===== src/rtl/cpu_wb_pkg.sv =====
// Shared types and defaults for the CPU register-file writeback arbiter.
package cpu_wb_pkg;

  localparam int unsigned XLEN       = 32;
  localparam int unsigned REG_ADDR_W = 5;

  localparam int unsigned DEPTH_DEFAULT        = 4;
  localparam int unsigned STARVE_LIMIT_DEFAULT = 8;

  typedef struct packed {
    logic [REG_ADDR_W-1:0] rd;
    logic [XLEN-1:0]       data;
  } wb_entry_t;

endpackage


===== src/rtl/cpu_wb_fifo.sv =====
// Small synchronous FIFO holding long-latency results; head is visible combinationally.
module cpu_wb_fifo
  import cpu_wb_pkg::*;
#(
  parameter int unsigned DEPTH = DEPTH_DEFAULT,
  parameter int unsigned CntW  = $clog2(DEPTH + 1)
) (
  input  logic            clk,
  input  logic            rst_n,
  input  logic            push,
  input  wb_entry_t       push_entry,
  input  logic            pop,
  output wb_entry_t       head,
  output logic            full,
  output logic            empty,
  output logic [CntW-1:0] count
);

  localparam int unsigned PtrW = $clog2(DEPTH);

  wb_entry_t       mem_q [DEPTH];
  logic [PtrW-1:0] wr_ptr_q, rd_ptr_q;
  logic [CntW-1:0] count_q, count_d;
  logic            push_ok, pop_ok;

  assign full    = (count_q == CntW'(DEPTH));
  assign empty   = (count_q == '0);
  assign count   = count_q;
  assign head    = mem_q[rd_ptr_q];
  assign push_ok = push && !full;
  assign pop_ok  = pop && !empty;

  always_comb begin
    count_d = count_q;
    unique case ({push_ok, pop_ok})
      2'b10:   count_d = count_q + CntW'(1);
      2'b01:   count_d = count_q - CntW'(1);
      default: count_d = count_q;
    endcase
  end

  // Power-of-two depth lets the pointers wrap naturally.
  always_ff @(posedge clk or negedge rst_n) begin
    if (!rst_n) begin
      wr_ptr_q <= '0;
      rd_ptr_q <= '0;
      count_q  <= '0;
    end else begin
      if (push_ok) wr_ptr_q <= wr_ptr_q + PtrW'(1);
      if (pop_ok)  rd_ptr_q <= rd_ptr_q + PtrW'(1);
      count_q <= count_d;
    end
  end

  always_ff @(posedge clk) begin
    if (push_ok) mem_q[wr_ptr_q] <= push_entry;
  end

endmodule


===== src/rtl/cpu_writeback_arbiter.sv =====
// Owns the register-file write port: pipeline writeback first, then buffered long-latency results.
// Optional starvation guard (wb_hold) is enabled by defining CPU_WB_STARVE_GUARD_EN.
module cpu_writeback_arbiter
  import cpu_wb_pkg::*;
#(
  parameter int unsigned DEPTH        = DEPTH_DEFAULT,
  parameter int unsigned STARVE_LIMIT = STARVE_LIMIT_DEFAULT
) (
  input  logic                  clk,
  input  logic                  rst_n,
  input  logic                  wb_valid,
  input  logic [REG_ADDR_W-1:0] wb_rd,
  input  logic [XLEN-1:0]       wb_data,
  output logic                  wb_hold,
  input  logic                  lu_valid,
  output logic                  lu_ready,
  input  logic [REG_ADDR_W-1:0] lu_rd,
  input  logic [XLEN-1:0]       lu_data,
  input  logic                  iss_valid,
  input  logic [REG_ADDR_W-1:0] iss_rd,
  input  logic [REG_ADDR_W-1:0] q_rs1,
  input  logic [REG_ADDR_W-1:0] q_rs2,
  input  logic [REG_ADDR_W-1:0] q_rd,
  output logic                  q_stall,
  output logic                  rf_we,
  output logic [REG_ADDR_W-1:0] rf_a,
  output logic [XLEN-1:0]       rf_wd
);

  localparam int unsigned CntW    = $clog2(DEPTH + 1);
  localparam int unsigned NumRegs = 1 << REG_ADDR_W;

  if (DEPTH < 2 || (DEPTH & (DEPTH - 1)) != 0 || STARVE_LIMIT == 0) begin : g_param_check
    $error("cpu_writeback_arbiter: DEPTH must be a power of two >= 2, STARVE_LIMIT >= 1");
  end

  wb_entry_t        fifo_head, push_entry;
  logic             fifo_push, fifo_pop, fifo_full, fifo_empty;
  logic [CntW-1:0]  fifo_count;
  logic             slot_used;
  logic [NumRegs-1:0] pending_q, pending_d;

  assign slot_used  = wb_valid && (wb_rd != '0);
  assign fifo_pop   = !slot_used && !fifo_empty;
  assign lu_ready   = !fifo_full;
  // x0 results complete the handshake but are never stored.
  assign fifo_push  = lu_valid && lu_ready && (lu_rd != '0);
  assign push_entry = '{rd: lu_rd, data: lu_data};

  cpu_wb_fifo #(
    .DEPTH (DEPTH),
    .CntW  (CntW)
  ) u_fifo (
    .clk        (clk),
    .rst_n      (rst_n),
    .push       (fifo_push),
    .push_entry (push_entry),
    .pop        (fifo_pop),
    .head       (fifo_head),
    .full       (fifo_full),
    .empty      (fifo_empty),
    .count      (fifo_count)
  );

  count_full_consistent: assert property (@(posedge clk) disable iff (!rst_n)
    fifo_full == (fifo_count == CntW'(DEPTH)));

  always_comb begin
    rf_we = 1'b0;
    rf_a  = '0;
    rf_wd = '0;
    if (slot_used) begin
      rf_we = 1'b1;
      rf_a  = wb_rd;
      rf_wd = wb_data;
    end else if (!fifo_empty) begin
      rf_we = 1'b1;
      rf_a  = fifo_head.rd;
      rf_wd = fifo_head.data;
    end
  end

  // Set is applied after clear so a same-cycle reissue stays pending.
  always_comb begin
    pending_d = pending_q;
    if (fifo_pop)  pending_d[fifo_head.rd] = 1'b0;
    if (iss_valid) pending_d[iss_rd] = 1'b1;
    pending_d[0] = 1'b0;
  end

  always_ff @(posedge clk or negedge rst_n) begin
    if (!rst_n) pending_q <= '0;
    else        pending_q <= pending_d;
  end

  assign q_stall = pending_q[q_rs1] | pending_q[q_rs2] | pending_q[q_rd];

`ifdef CPU_WB_STARVE_GUARD_EN
  localparam int unsigned StarveW = $clog2(STARVE_LIMIT + 1);

  logic [StarveW-1:0] starve_q, starve_d;
  logic               hold_q, hold_d;
  logic               starved;

  assign starved = !fifo_empty && !fifo_pop;

  always_comb begin
    starve_d = '0;
    hold_d   = 1'b0;
    if (starved) begin
      if (starve_q == StarveW'(STARVE_LIMIT - 1)) hold_d = 1'b1;
      else                                        starve_d = starve_q + StarveW'(1);
    end
  end

  always_ff @(posedge clk or negedge rst_n) begin
    if (!rst_n) begin
      starve_q <= '0;
      hold_q   <= 1'b0;
    end else begin
      starve_q <= starve_d;
      hold_q   <= hold_d;
    end
  end

  assign wb_hold = hold_q;
`else
  assign wb_hold = 1'b0;
`endif

endmodule


===== config.mk =====
export PLATFORM = asap7
export DESIGN_NAME = cpu_writeback_arbiter
export DESIGN_NICKNAME = d
export VERILOG_FILES = /design/src/rtl/cpu_wb_pkg.sv /design/src/rtl/cpu_wb_fifo.sv /design/src/rtl/cpu_writeback_arbiter.sv
export SDC_FILE = /design/constraint.sdc
export NUM_CORES = 1
export LEC_CHECK = 0
export BUFFER_PORTS_ARGS = -buffer_cell BUFx2_ASAP7_75t_R
export CAP_MARGIN = 30
export CORE_AREA = 1 1 20.4 20.6
export CORNER = WC
export CTS_BUF_LIST = BUFx2_ASAP7_75t_R BUFx4_ASAP7_75t_R BUFx8_ASAP7_75t_R
export DETAILED_ROUTE_END_ITERATION = 10
export DIE_AREA = 0 0 21.4 21.6
export PLACE_DENSITY = 0.56
export SLEW_MARGIN = 20
export SYNTH_ARGS = -nofsm -noshare
export SYNTH_HDL_FRONTEND = slang
export SYNTH_SLANG_ARGS = --single-unit

===== constraint.sdc =====
# times in ps, capacitances in fF
create_clock -name clk -period 1060 [get_ports clk]
set_input_delay 53 -clock clk [delete_from_list [all_inputs] [get_ports clk]]
set_output_delay 53 -clock clk [all_outputs]
set_load 1 [all_outputs]

**After elaboration in Yosys (flattened, before gate mapping)**

Memory sizes are Yosys's and may differ from the RTL's.
Index checks and enable logic that the tools add are counted.

- Flip-flop bits (word level): 38
- RAM bits: 148
- Output and inout port bits: 41
- Word-level logic and storage cells: 60
- Memories: 1

Memories:

| memory | depth | width | rd ports | clocked after memory_dff | write ports | RTL line | source |
|---|---|---|---|---|---|---|---|
| u_fifo.mem_q | 4 | 37 | 1 | 0 | 1 | cpu_wb_fifo.sv:21 | `wb_entry_t mem_q [DEPTH];` |

- $add $sub $neg: 4
- Magnitude comparators: 7
- Equality and inequality tests: 3
- Muxes and demuxes: 21
- Bitwise operators: 5
- Reduce and logical (&&, ||, !) cells: 15

Operator list:

| operator | count |
|---|---|
| 32-bit two-way mux | 4 |
| 32-bit AND | 1 |
| 32-bit NOT | 1 |
| 32-bit OR | 1 |
| 5-bit by 6-bit < comparator with 1-bit output, second input constant | 5 |
| 1-bit binary-select mux with 5-bit select | 3 |
| 1-bit demux with 5-bit select | 2 |
| 5-bit by 1-bit >= comparator with 1-bit output, second input constant | 2 |
| 5-bit two-way mux | 2 |
| 5-bit nonzero test | 2 |
| 1-bit two-way mux | 9 |
| 1-bit logical AND | 8 |
| 3-bit one-hot mux with 2 select lines | 1 |
| 2-bit by 1-bit adder with 2-bit output, second input constant | 2 |
| 3-bit by 1-bit adder with 3-bit output, second input constant | 1 |
| 3-bit == test, second input constant | 1 |
| 1-bit logical NOT | 3 |
| 3-bit logical NOT | 1 |
| 3-bit by 1-bit subtractor with 3-bit output, second input constant | 1 |
| 2-bit by 1-bit == test with 1-bit output, second input constant | 1 |
| 2-bit == test, second input constant | 1 |
| 1-bit OR | 2 |
| 2-bit nonzero test | 1 |

**Longest topological paths before layout**

Gate-level depths: netlist of run 1.
An unclocked memory read counts as a cell.

- Depth after elaboration: 10
- Mapped depth: 8
- Depth with buffers taken out: 6

**Cells and area by module**

A second synthesis of run 1 with hierarchy kept.

- Cell total of the unflattened synthesis: 1230
- Area, all modules: 149.970 sq um

Modules (own cells, without submodules):

| module | instances | cells each | area each (sq um) | sequential area each (sq um) |
|---|---|---|---|---|
| cpu_wb_fifo | 1 | 814 | 103.649 | 45.810 |
| cpu_writeback_arbiter | 1 | 416 | 46.321 | 11.751 |

**Least setup slack after synthesis of run 1**

OpenSTA, ideal clock, no wires.

- Path kind: register to output
- Start point: register u_fifo.rd_ptr_q[0]
- End point: output port rf_wd[22]
- Data arrival time: 412.6 ps
- Slack: 594.4 ps
- Cell stages (with the launch flop): 8
- Cell sequence: DFFASRHQNx1 -> BUFx2 -> BUFx2 -> BUFx2 -> AO21x1 -> AO21x1 -> AO32x1 -> BUFx2

- Word-level cells in the longest chain between the ends: 3

Ends and longest elaborated chain:

| item | RTL line | source |
|---|---|---|
| start, declared | cpu_wb_fifo.sv:22 | `logic [PtrW-1:0] wr_ptr_q, rd_ptr_q;` |
| start signal, assigned | cpu_wb_fifo.sv:50 | `if (pop_ok) rd_ptr_q <= rd_ptr_q + PtrW'(1);` |
| memory read 4 x 37 bit | n/a |  |
| 32-bit two-way mux | cpu_writeback_arbiter.sv:76 | `end else if (!fifo_empty) begin` |
| 32-bit two-way mux | cpu_writeback_arbiter.sv:72 | `if (slot_used) begin` |
| end, declared | cpu_writeback_arbiter.sv:27 | `output logic [XLEN-1:0] rf_wd` |

No other way between the ends.

**Final worst setup path of run 1**

- Start point: register u_fifo.rd_ptr_q[0]
- End point: output port rf_wd[13]

The elaborated chain is that of the path after synthesis.

==> run_results.csv, run 1 <==
group,metric,value,unit
outcome,status,"finished clean",
finish,antennaDiodeCount,0,
setup_path,slowest_delay,129,ps
cts,clock_latency,119,ps
placed_design,place_ws,401.9,ps
sta,worst_pin_slew,233.9,ps
sta,final-setup-viol-count,0,
cts,cts.sinks,186,
global_routing,gr-usage-all-layers,8.554,%
synthesis,yosysUniqueCellTypes,32,
setup_path,startpoint_type,"flop",
setup_path,r2r-start,"u_fifo.count[1]$_DFFE_PN0P_",
synthesis,synth_top_cells_by_count,"AO21x1, NOR2x1, DFFHQNx1, INVx1, NAND2x1",
sta,drv_slew,0,
drt,routed_via_density,7.062,
sta,setup_ws,325.7,ps
floorplanning,start_util,39.34,%
global_routing,grt_pass1_vias,9748,
placed_design,finalWeightedCongestion,0.5501,
sta,max_freq,1.362,GHz
global_routing,grt_max_degree,92,
setup_path,path_cells,"BUFx6f -> BUFx5 -> NAND2x1 -> OA211x2 -> AO21x1 -> AO32x1 -> BUFx2",
finish,syn2layout_area_growth,12.52,%
sta,timing.final.hold_violations,0,
setup_path,worst_r2r_path_depth,7,
min_path,hp-class,"in2reg",
power,ir_drop,2.000,mV
synthesis,yosysTopAreaCell,"DFFHQNx1",
cts,cts_buffer_depth,2,
global_routing,use_m2,20.36,%
setup_path,cpLargestDelayFamily,"buffers and inverters",
sta,timing.hold.ws,7.213,ps
power,leakagePower,1.767,uW
drt,ant_nets,0,
synthesis,syn-instance-count,1190,
flow_run,max_cap_violations,0,
setup_path,cp_num_buf_inv,3,
synthesis,yosys_most_used_dff,"DFFHQNx1",
finish,fin_nets,1473,
synthesis,synth_warnings,1,
floorplanning,die_area,462.2,sq um
sta,clock_skew,9.344,ps
floorplanning,die_y,21.60,microns
power,swShare,35.50,%
min_path,hold_path_end,"pending_q[20]$_DFF_PN0_",
drt,wl_per_cell,2.136,microns
floorplanning,die_w,21.40,microns
power,p_switching,334.4,uW
setup_path,crit_type,"reg2out",
power,clkPwrFrac,11.8,%
min_path,min_path_cells,3,
placed_design,portBuffers,138,
setup_path,crit_path_end_kind,"primary output",
global_routing,grt.m4_usage,1.871,%
global_routing,grt-ovfl-total,0,
cts,root_buffer,"BUFx4",
sta,slew_headroom,26.89,%
drt,vias,10810,
setup_path,rrSetupSlack,483,ps
sta,min_period_over_period,69.28,%
cts,path_clk_slew,30,ps
floorplanning,core_area,375.8,sq um
sta,rsz0062_at_grt,"false",
setup_path,arrival,681,ps
synthesis,syn_area_per_cell,0.1242,sq um
sta,min_period,734.3,ps
cts,postCtsSetupBuffers,0,
setup_path,critPathSlowestCell,"BUFx5",
synthesis,synth.top_cell.area_share,29.19,%
setup_path,r2r_end,"u_fifo.mem_q[0][36]$_DFFE_PP_",
drt,dr.pass1.iters,4,
power,seqPwrFrac,39.8,%
drt,route.detailed.drc,0,
synthesis,synth_area_leaders,"DFFHQNx1, AO21x1, DFFASRHQNx1",
cts,cts_htree_levels,4,
finish,layout-drive-gt1-share,33.74,%
synthesis,netlist_area,147.9,sq um
global_routing,grt_pass1_wl,5061,microns
synthesis,ys_seq_area_share,38.93,%
placed_design,dp_hpwl,2179,microns
drt,wl,3270,microns
setup_path,required,1007,ps
power,power.share.combinational,48.3,%
synthesis,synth.most_common_cell,"AO21x1",
synthesis,ys_ff_latch,186,
cts,cts_buffers,17,
floorplanning,std_cell_rows,72,
power,internal_power,605.8,uW
global_routing,use_m3,17.47,%
global_routing,top_usage_layer,"M2",
cts,cts_tree,"done",
setup_path,cp_max_fo,91,
synthesis,synth-async-reset-ratio,20.43,%
cts,ctsResizeCount,0,
min_path,hp-start,"iss_rd[4]",
sta,tns,0,ps
drt,drt_iter0_drc,203,
power,p_per_area,5662,nW/um^2
floorplanning,pin_count,140,
cts,hold_buffers,79,
## worst min-delay path, stage by stage
cell and delay, ps:
BUFx2 31, AND3x1 33, AO21x1 32
## flip-flops by register name (all words and copies together) (netlist names)
name / flops
u_fifo.count: 3
u_fifo.rd_ptr_q: 2
pending_q: 31
u_fifo.mem_q: 148
u_fifo.wr_ptr_q: 2
## how the worst max path moves through the flow
| stage | from | endpoint | slack, ps | cells after the start |
|---|---|---|---|---|
| CTS | u_fifo.rd_ptr_q[0]$_DFFE_PN0P_ | rf_wd[9] | 338 | 7 |
| finish | u_fifo.rd_ptr_q[0]$_DFFE_PN0P_ | rf_wd[13] | 326 | 7 |
| global placement | wb_rd[4] | rf_wd[22] | 405 | 7 |
| detailed placement | wb_rd[4] | rf_wd[13] | 402 | 7 |
| floorplan | u_fifo.rd_ptr_q[0]$_DFFE_PN0P_ | rf_wd[22] | 594 | 7 |
| global route | u_fifo.rd_ptr_q[0]$_DFFE_PN0P_ | rf_wd[13] | 303 | 7 |
## layout make-up
| class | count | area (sq um) |
|---|---|---|
| clock inverters | 13 | 1.560 |
| clock buffers | 19 | 3.251 |
| inverters | 119 | 5.234 |
| well taps | 144 | 4.199 |
| repair buffers | 240 | 18.84 |
| fillers | 2067 | 209.4 |
| multi-input cells | 771 | 74.02 |
| flip-flops and latches | 186 | 57.56 |
| tie cells | 39 | 1.706 |
## per-layer routing
metal	wire, microns	vias up
M7	0	-
M6	0	0
M5	82	0
M4	178	86
M3	1585	439
M2	1423	5951
M1	-	4336
## power groups by stage
stage | clock network, uW | logic (uW) | registers [uW]
final | 112 | 455 | 375
after floorplan | 0 | 415 | 375
after detailed placement | 0 | 445 | 381
after CTS | 114 | 451 | 375
after global routing | 118 | 482 | 381
after global placement | 0 | 444 | 381
## per-stage QoR
step                      cell area (sq um)  std cells  utilization [%]  total power [uW]
after floorplan                       149.5       1227                -             790.0
after global placement                153.9       1409            40.96             824.5
after detailed placement              153.9       1409            40.96             826.5
after CTS                             164.5       1520            43.77             939.9
after global routing                  166.4       1531            44.27             980.7
final                                 166.4       1531            44.27             941.9
## cells in the final DEF, fill, tap and decap left out, types with 37 or more instances in the layout
master       Yosys  final
DFFHQNx1       148    148
INVx1          118    117
DFFASRHQNx1     38     38
NAND2x1         88     88
AO21x1         212    212
AND2x2          37     37
OA211x2         84     84
NOR2x1         150    150
AO21x2          42     42
BUFx2           82    228
TIEHIx1          1     38
## logic make-up after synthesis
logic type / after synthesis / synth area share [%]
buf+inv: 231 / 10.95
other cells: 2 / 0.05917
flops: 186 / 38.93
compound gates: 432 / 29.51
xor+xnor: 7 / 0.7593
simple gates: 332 / 19.79
Note: power is estimated with default switching activity, not from simulation.
==> run 2: changes to the inputs <==
Clock period 1060 ps to 689 ps, I/O delays scaled along.
==> run 2 against run 1 <==
Compared with the run above: clock skew fell by 1.1 ps; non-clock buffer count rose by 31; clock power rose by 54%.
==> run_results.csv, run 2 (synthesis gave the netlist of run 1 again) <==
group,metric,value,unit
outcome,status,"finished clean",
floorplanning,die_area,462.2,sq um
min_path,hp-start,"iss_rd[1]",
drt,dr.pass1.iters,4,
setup_path,worst_r2r_path_depth,7,
flow_run,max_cap_violations,0,
min_path,hp-class,"in2reg",
finish,layout-drive-gt1-share,35.12,%
floorplanning,std_cell_rows,72,
finish,syn2layout_area_growth,13.37,%
min_path,hold_path_end,"pending_q[27]$_DFF_PN0_",
setup_path,path_cells,"BUFx6f -> BUFx2 -> NAND2x1 -> OA211x2 -> AO21x1 -> AO32x1 -> BUFx2",
sta,tns,0,ps
global_routing,gr-usage-all-layers,8.683,%
drt,wl_per_cell,2.135,microns
power,leakagePower,1.766,uW
power,p_per_area,8644,nW/um^2
finish,layout_common_cells,"BUFx2, AO21x1, NOR2x1, DFFHQNx1, INVx1",
cts,cts_htree_levels,4,
drt,ant_nets,0,
sta,slew_headroom,34.03,%
sta,clock_skew,8.242,ps
drt,route.detailed.drc,0,
drt,vias,10910,
cts,cts_buffer_depth,2,
sta,rsz0062_at_grt,"false",
setup_path,crit_path_end_kind,"primary output",
sta,min_period_over_period,95.64,%
floorplanning,die_y,21.60,microns
placed_design,finalWeightedCongestion,0.5441,
finish,n_fill_cell,2071,
setup_path,critPathSlowestCell,"BUFx2",
drt,drt_iter0_drc,205,
cts,clock_latency,117,ps
cts,cts_tree,"done",
cts,cts.sinks,186,
setup_path,slowest_delay,120,ps
sta,timing.final.hold_violations,0,
floorplanning,die_w,21.40,microns
cts,cts_buffers,17,
setup_path,r2r_end,"u_fifo.mem_q[0][36]$_DFFE_PP_",
setup_path,crit_type,"reg2out",
finish,fin_nets,1504,
global_routing,grt_max_degree,68,
setup_path,arrival,625,ps
setup_path,r2r-start,"u_fifo.count[0]$_DFFE_PN0P_",
setup_path,crit_path_frequent_cell,"BUFx2",
floorplanning,pin_count,140,
drt,m3_length,1609,microns
global_routing,grt_pass1_wl,5108,microns
finish,multiInputGateArea,74.02,sq um
sta,final-setup-viol-count,0,
placed_design,dp_hpwl,2285,microns
setup_path,required,655,ps
power,ir_drop,2.261,mV
finish,largest-register,"u_fifo.mem_q",
finish,regArea,57.56,sq um
sta,worst_pin_slew,211.1,ps
placed_design,dp_cells,1418,
drt,routed_via_density,6.981,
sta,drv_slew,0,
cts,path_clk_slew,29,ps
global_routing,grt_pass1_vias,9945,
global_routing,grt-ovfl-total,0,
setup_path,cp_max_fo,67,
finish,layout.cells.non_filler,1562,
setup_path,rrSetupSlack,161,ps
sta,max_freq,1.518,GHz
finish,layout_commonest_cell,"BUFx2",
drt,m4_length,211,microns
placed_design,portBuffers,138,
sta,min_period,658.9,ps
cts,root_buffer,"BUFx4",
finish,antennaDiodeCount,0,
finish,largest_reg_flops,148,
floorplanning,core_area,375.8,sq um
drt,wl_m2,1430,microns
drt,wl,3335,microns
min_path,min_path_cells,3,
floorplanning,start_util,39.34,%
setup_path,startpoint_type,"flop",
setup_path,cpLargestDelayFamily,"buffers and inverters",
setup_path,cp_num_buf_inv,3,
-- run 2: cell types whose count changed in the layout (fill, tap and decap cells not counted), sizes merged --
cell,change
BUF,+36
INV,-3
CKINVDC,-2
-- run 2: worst max-delay path by stage --
stage / startpoint / to / slack, ps / cells past startpoint
final: u_fifo.rd_ptr_q[0]$_DFFE_PN0P_ / rf_wd[17] / 30 / 7
after global routing: u_fifo.rd_ptr_q[0]$_DFFE_PN0P_ / rf_wd[17] / 3 / 7
after CTS: u_fifo.rd_ptr_q[0]$_DFFE_PN0P_ / rf_wd[19] / 28 / 7
after detailed placement: u_fifo.rd_ptr_q[0]$_DFFE_PN0P_ / rf_wd[12] / 159 / 7
after global placement: u_fifo.rd_ptr_q[0]$_DFFE_PN0P_ / rf_wd[19] / 165 / 7
after floorplan: u_fifo.rd_ptr_q[0]$_DFFE_PN0P_ / rf_wd[22] / 242 / 7
-- run 2: per-layer routing --
layer	vias to the layer above	track usage [%]
M1	4398	-
M2	5937	20.58
M3	480	17.76
M4	86	2.057
M5	4	1.753
M6	0	0
M7	-	0
-- run 2: power breakdown --
| part | switching (uW) | internal [uW] | leakage, uW |
|---|---|---|---|
| Combinational | 327 | 370 | 1.14 |
| Sequential | 97.7 | 480 | 0.549 |
| Clock | 84.9 | 87.8 | 0.0803 |
| Total | 510 | 938 | 1.77 |
-- run 2: through the flow --
step                util (%)  cell area, sq um  power (uW)  hold slack, ps  setup slack (ps)
CTS                    44.15             165.9        1453           2.286             27.71
global placement       41.10             154.5        1269           46.08             164.7
detailed placement     41.24             155.0        1276           46.08             159.2
finish                 44.60             167.6        1449           7.443             30.05
floorplan                  -             149.5        1215           6.202             241.9
global route           44.60             167.6        1508          0.3696             2.667
-- run 2: worst reg2reg max path: cells and delay by family (launching register included) --
| family | cells | stage delay, ps |
|---|---|---|
| AOI/OAI and AO/OA | 2 | 110 |
| DFF | 1 | 112 |
| and+or+nand+nor | 3 | 184 |
| buffers and inverters | 2 | 103 |
-- run 2: what timing repair did --
item,4_1_cts,5_1_grt
gates resized for setup,0,2
hold endpoints to repair,186,30
hold buffers,89,23
setup endpoints to repair,0,11
setup buffers,0,0
-- run 2: layout make-up --
cell class,count,area share (%)
clock buffers,24,2.340
well taps,144,2.505
inverters,119,3.123
tie cells,39,1.018
flip-flops and latches,186,34.34
multi-input cells,771,44.16
clock inverters,8,0.3218
repair buffers,271,12.19
==> run 3: changes to the inputs <==
Settings changed: CELL_PAD_IN_SITES_DETAIL_PLACEMENT set to 0, CELL_PAD_IN_SITES_GLOBAL_PLACEMENT set to 2, CORE_AREA 1 1 20.4 20.6 to 1 1 20.6 20.8, DIE_AREA 0 0 21.4 21.6 to 0 0 21.6 21.8, PLACE_DENSITY 0.56 to 0.79.
==> run 3 against run 2 <==
Compared with the run above: first-iteration DRC count down 7.3%; die area up 1.9%; non-clock buffer count unchanged; clock-buffer cell count down 4; combinational power down 1%; worst setup slack better by 4.4 ps; total power down 0.85%; sequential power about the same; clock power down 5%; critical path type unchanged.
==> run_results.csv, run 3 (synthesis gave the netlist of run 1 again) <==
group,metric,value,unit
floorplanning,std_cell_rows,73,
cts,path_clk_slew,30,ps
placed_design,dp_hpwl,2276,microns
setup_path,cp_max_fo,61,
power,leakagePower,1.741,uW
setup_path,required,655,ps
cts,cts_buffers,17,
floorplanning,die_w,21.60,microns
sta,drv_slew,0,
cts,root_buffer,"BUFx4",
finish,layout_common_cells,"BUFx2, AO21x1, NOR2x1, DFFHQNx1, INVx1",
drt,drt_iter0_drc,190,
sta,worst_pin_slew,244.2,ps
finish,utilization,43.36,%
setup_path,critPathSlowestCell,"DFFASRHQNx1",
drt,wl_per_cell,2.164,microns
cts,cts_buffer_depth,2,
placed_design,postPlaceCellArea,154.5,sq um
cts,cts.sinks,186,
power,power.share.combinational,48.1,%
floorplanning,die_y,21.80,microns
setup_path,cp_num_buf_inv,2,
global_routing,grt_pass1_vias,10110,
sta,slew_headroom,23.69,%
outcome,status,"finished clean",
drt,m3_length,1667,microns
sta,timing.final.hold_violations,0,
finish,fin_nets,1504,
min_path,hp-class,"in2reg",
drt,vias,10960,
sta,tns,0,ps
drt,route.detailed.drc,0,
finish,layout_commonest_cell,"BUFx2",
cts,postCtsSetupBuffers,0,
power,ir_drop,2.703,mV
finish,stdcell_area,167.0,sq um
sta,min_period_over_period,95.01,%
setup_path,slowest_delay,177,ps
cts,cts_tree,"done",
placed_design,portBuffers,138,
drt,ant_nets,0,
finish,largest-register,"u_fifo.mem_q",
sta,rsz0062_at_grt,"false",
drt,dr.pass1.iters,3,
floorplanning,start_util,38.38,%
setup_path,path_cells,"BUFx6f -> NAND2x1 -> OA211x2 -> AO21x1 -> AO32x1 -> BUFx2",
setup_path,arrival,620,ps
sta,max_freq,1.528,GHz
global_routing,grt_pass1_wl,5221,microns
power,p_per_area,8601,nW/um^2
sta,clock_skew,8.685,ps
cts,cts_htree_levels,4,
placed_design,dp_cells,1418,
finish,layout-drive-gt1-share,35.19,%
setup_path,crit_path_end_kind,"primary output",
finish,n_fill_cell,2110,
floorplanning,core_area,385.3,sq um
global_routing,grt_max_degree,62,
power,internal_power,922.8,uW
power,clkPwrFrac,11.5,%
sta,final-setup-viol-count,0,
power,p_switching,512.1,uW
sta,timing.hold.ws,6.618,ps
finish,syn2layout_area_growth,12.98,%
finish,antennaDiodeCount,0,
setup_path,crit_type,"reg2out",
drt,wl,3385,microns
power,seqPwrFrac,40.4,%
global_routing,gr-usage-all-layers,8.683,%
placed_design,finalWeightedCongestion,0.5388,
power,swShare,35.65,%
floorplanning,die_area,470.9,sq um
sta,min_period,654.6,ps
setup_path,startpoint_type,"flop",
drt,wl_m2,1436,microns
drt,routed_via_density,7.008,
finish,layout.cells.non_filler,1564,
cts,clock_latency,118,ps
drt,m4_length,175,microns
global_routing,grt-ovfl-total,0,
flow_run,max_cap_violations,0,
floorplanning,pin_count,140,
finish,largest_reg_flops,148,
setup_path,cpLargestDelayFamily,"flip-flops",
-- run 3: cell count changes in the layout (fill, tap and decap cells not counted) --
cell,previous run,this run
INVx4,1,7
BUFx8,21,17
BUFx3,5,7
BUFx5,0,2
BUFx12,1,0
BUFx12f,1,0
BUFx4f,1,0
BUFx6f,3,2
INVx1,118,117
INVx3,4,3
-- run 3: worst register-to-register path: stages (launching register included) --
cell and delay [ps]:
DFFASRHQNx1 177, BUFx5 99, NAND2x1 23, OA211x2 58, AO21x1 49, AND3x1 57, AOI21x1 26, AO21x1 29
-- run 3: power by group through the flow --
stage	clock, uW	sequential, uW	combinational, uW
floorplan	0	577	638
global route	175	589	731
detailed placement	0	590	682
finish	165	581	691
global placement	0	590	678
CTS	168	581	692
-- run 3: path summary, 6_finish.rpt --
| check | from | endpoint | slack [ps] | cells after the start |
|---|---|---|---|---|
| max | u_fifo.rd_ptr_q[0]$_DFFE_PN0P_ | rf_wd[3] | 34 | 6 |
| min reg2reg | u_fifo.mem_q[0][22]$_DFFE_PP_ | u_fifo.mem_q[0][22]$_DFFE_PP_ | 97 | 2 |
| max reg2reg | u_fifo.rd_ptr_q[0]$_DFFE_PN0P_ | pending_q[12]$_DFF_PN0_ | 140 | 7 |
| max in group asynchronous | rst_n | u_fifo.rd_ptr_q[0]$_DFFE_PN0P_ | 587 | 5 |
| min in group asynchronous | rst_n | pending_q[22]$_DFF_PN0_ | 13 | 5 |
| min | lu_data[16] | u_fifo.mem_q[1][16]$_DFFE_PP_ | 7 | 4 |
-- run 3: area by class of cell --
class / instances / area, sq um / share of cell area, %
tie: 39 / 1.706 / 1.021
sequential: 186 / 57.56 / 34.46
clock inverter: 12 / 0.9477 / 0.5673
multi-input combinational: 771 / 74.02 / 44.31
inverter: 119 / 5.234 / 3.133
clock buffer: 20 / 3.222 / 1.929
timing repair buffer: 271 / 20.09 / 12.03
tap: 146 / 4.257 / 2.549
-- run 3: per-layer routing --
metal / vias to the layer above / global-route usage, %
M1: 4398 / -
M2: 6038 / 20.28
M3: 421 / 17.98
M4: 102 / 1.863
M5: 2 / 2.055
M6: 0 / 0
M7: - / 0
-- run 3: through the flow --
step,setup slack [ps],power (uW)
detailed placement,147.1,1272
global placement,146.5,1268
global route,4.858,1496
floorplan,241.9,1215
CTS,15.52,1441
finish,34.40,1437
-- run 3: what timing repair did --
item                                    CTS  global route
endpoints found under the setup margin    0            14
hold buffers                             95            19
gates resized for setup                   0             2
endpoints found under the hold margin   190            22
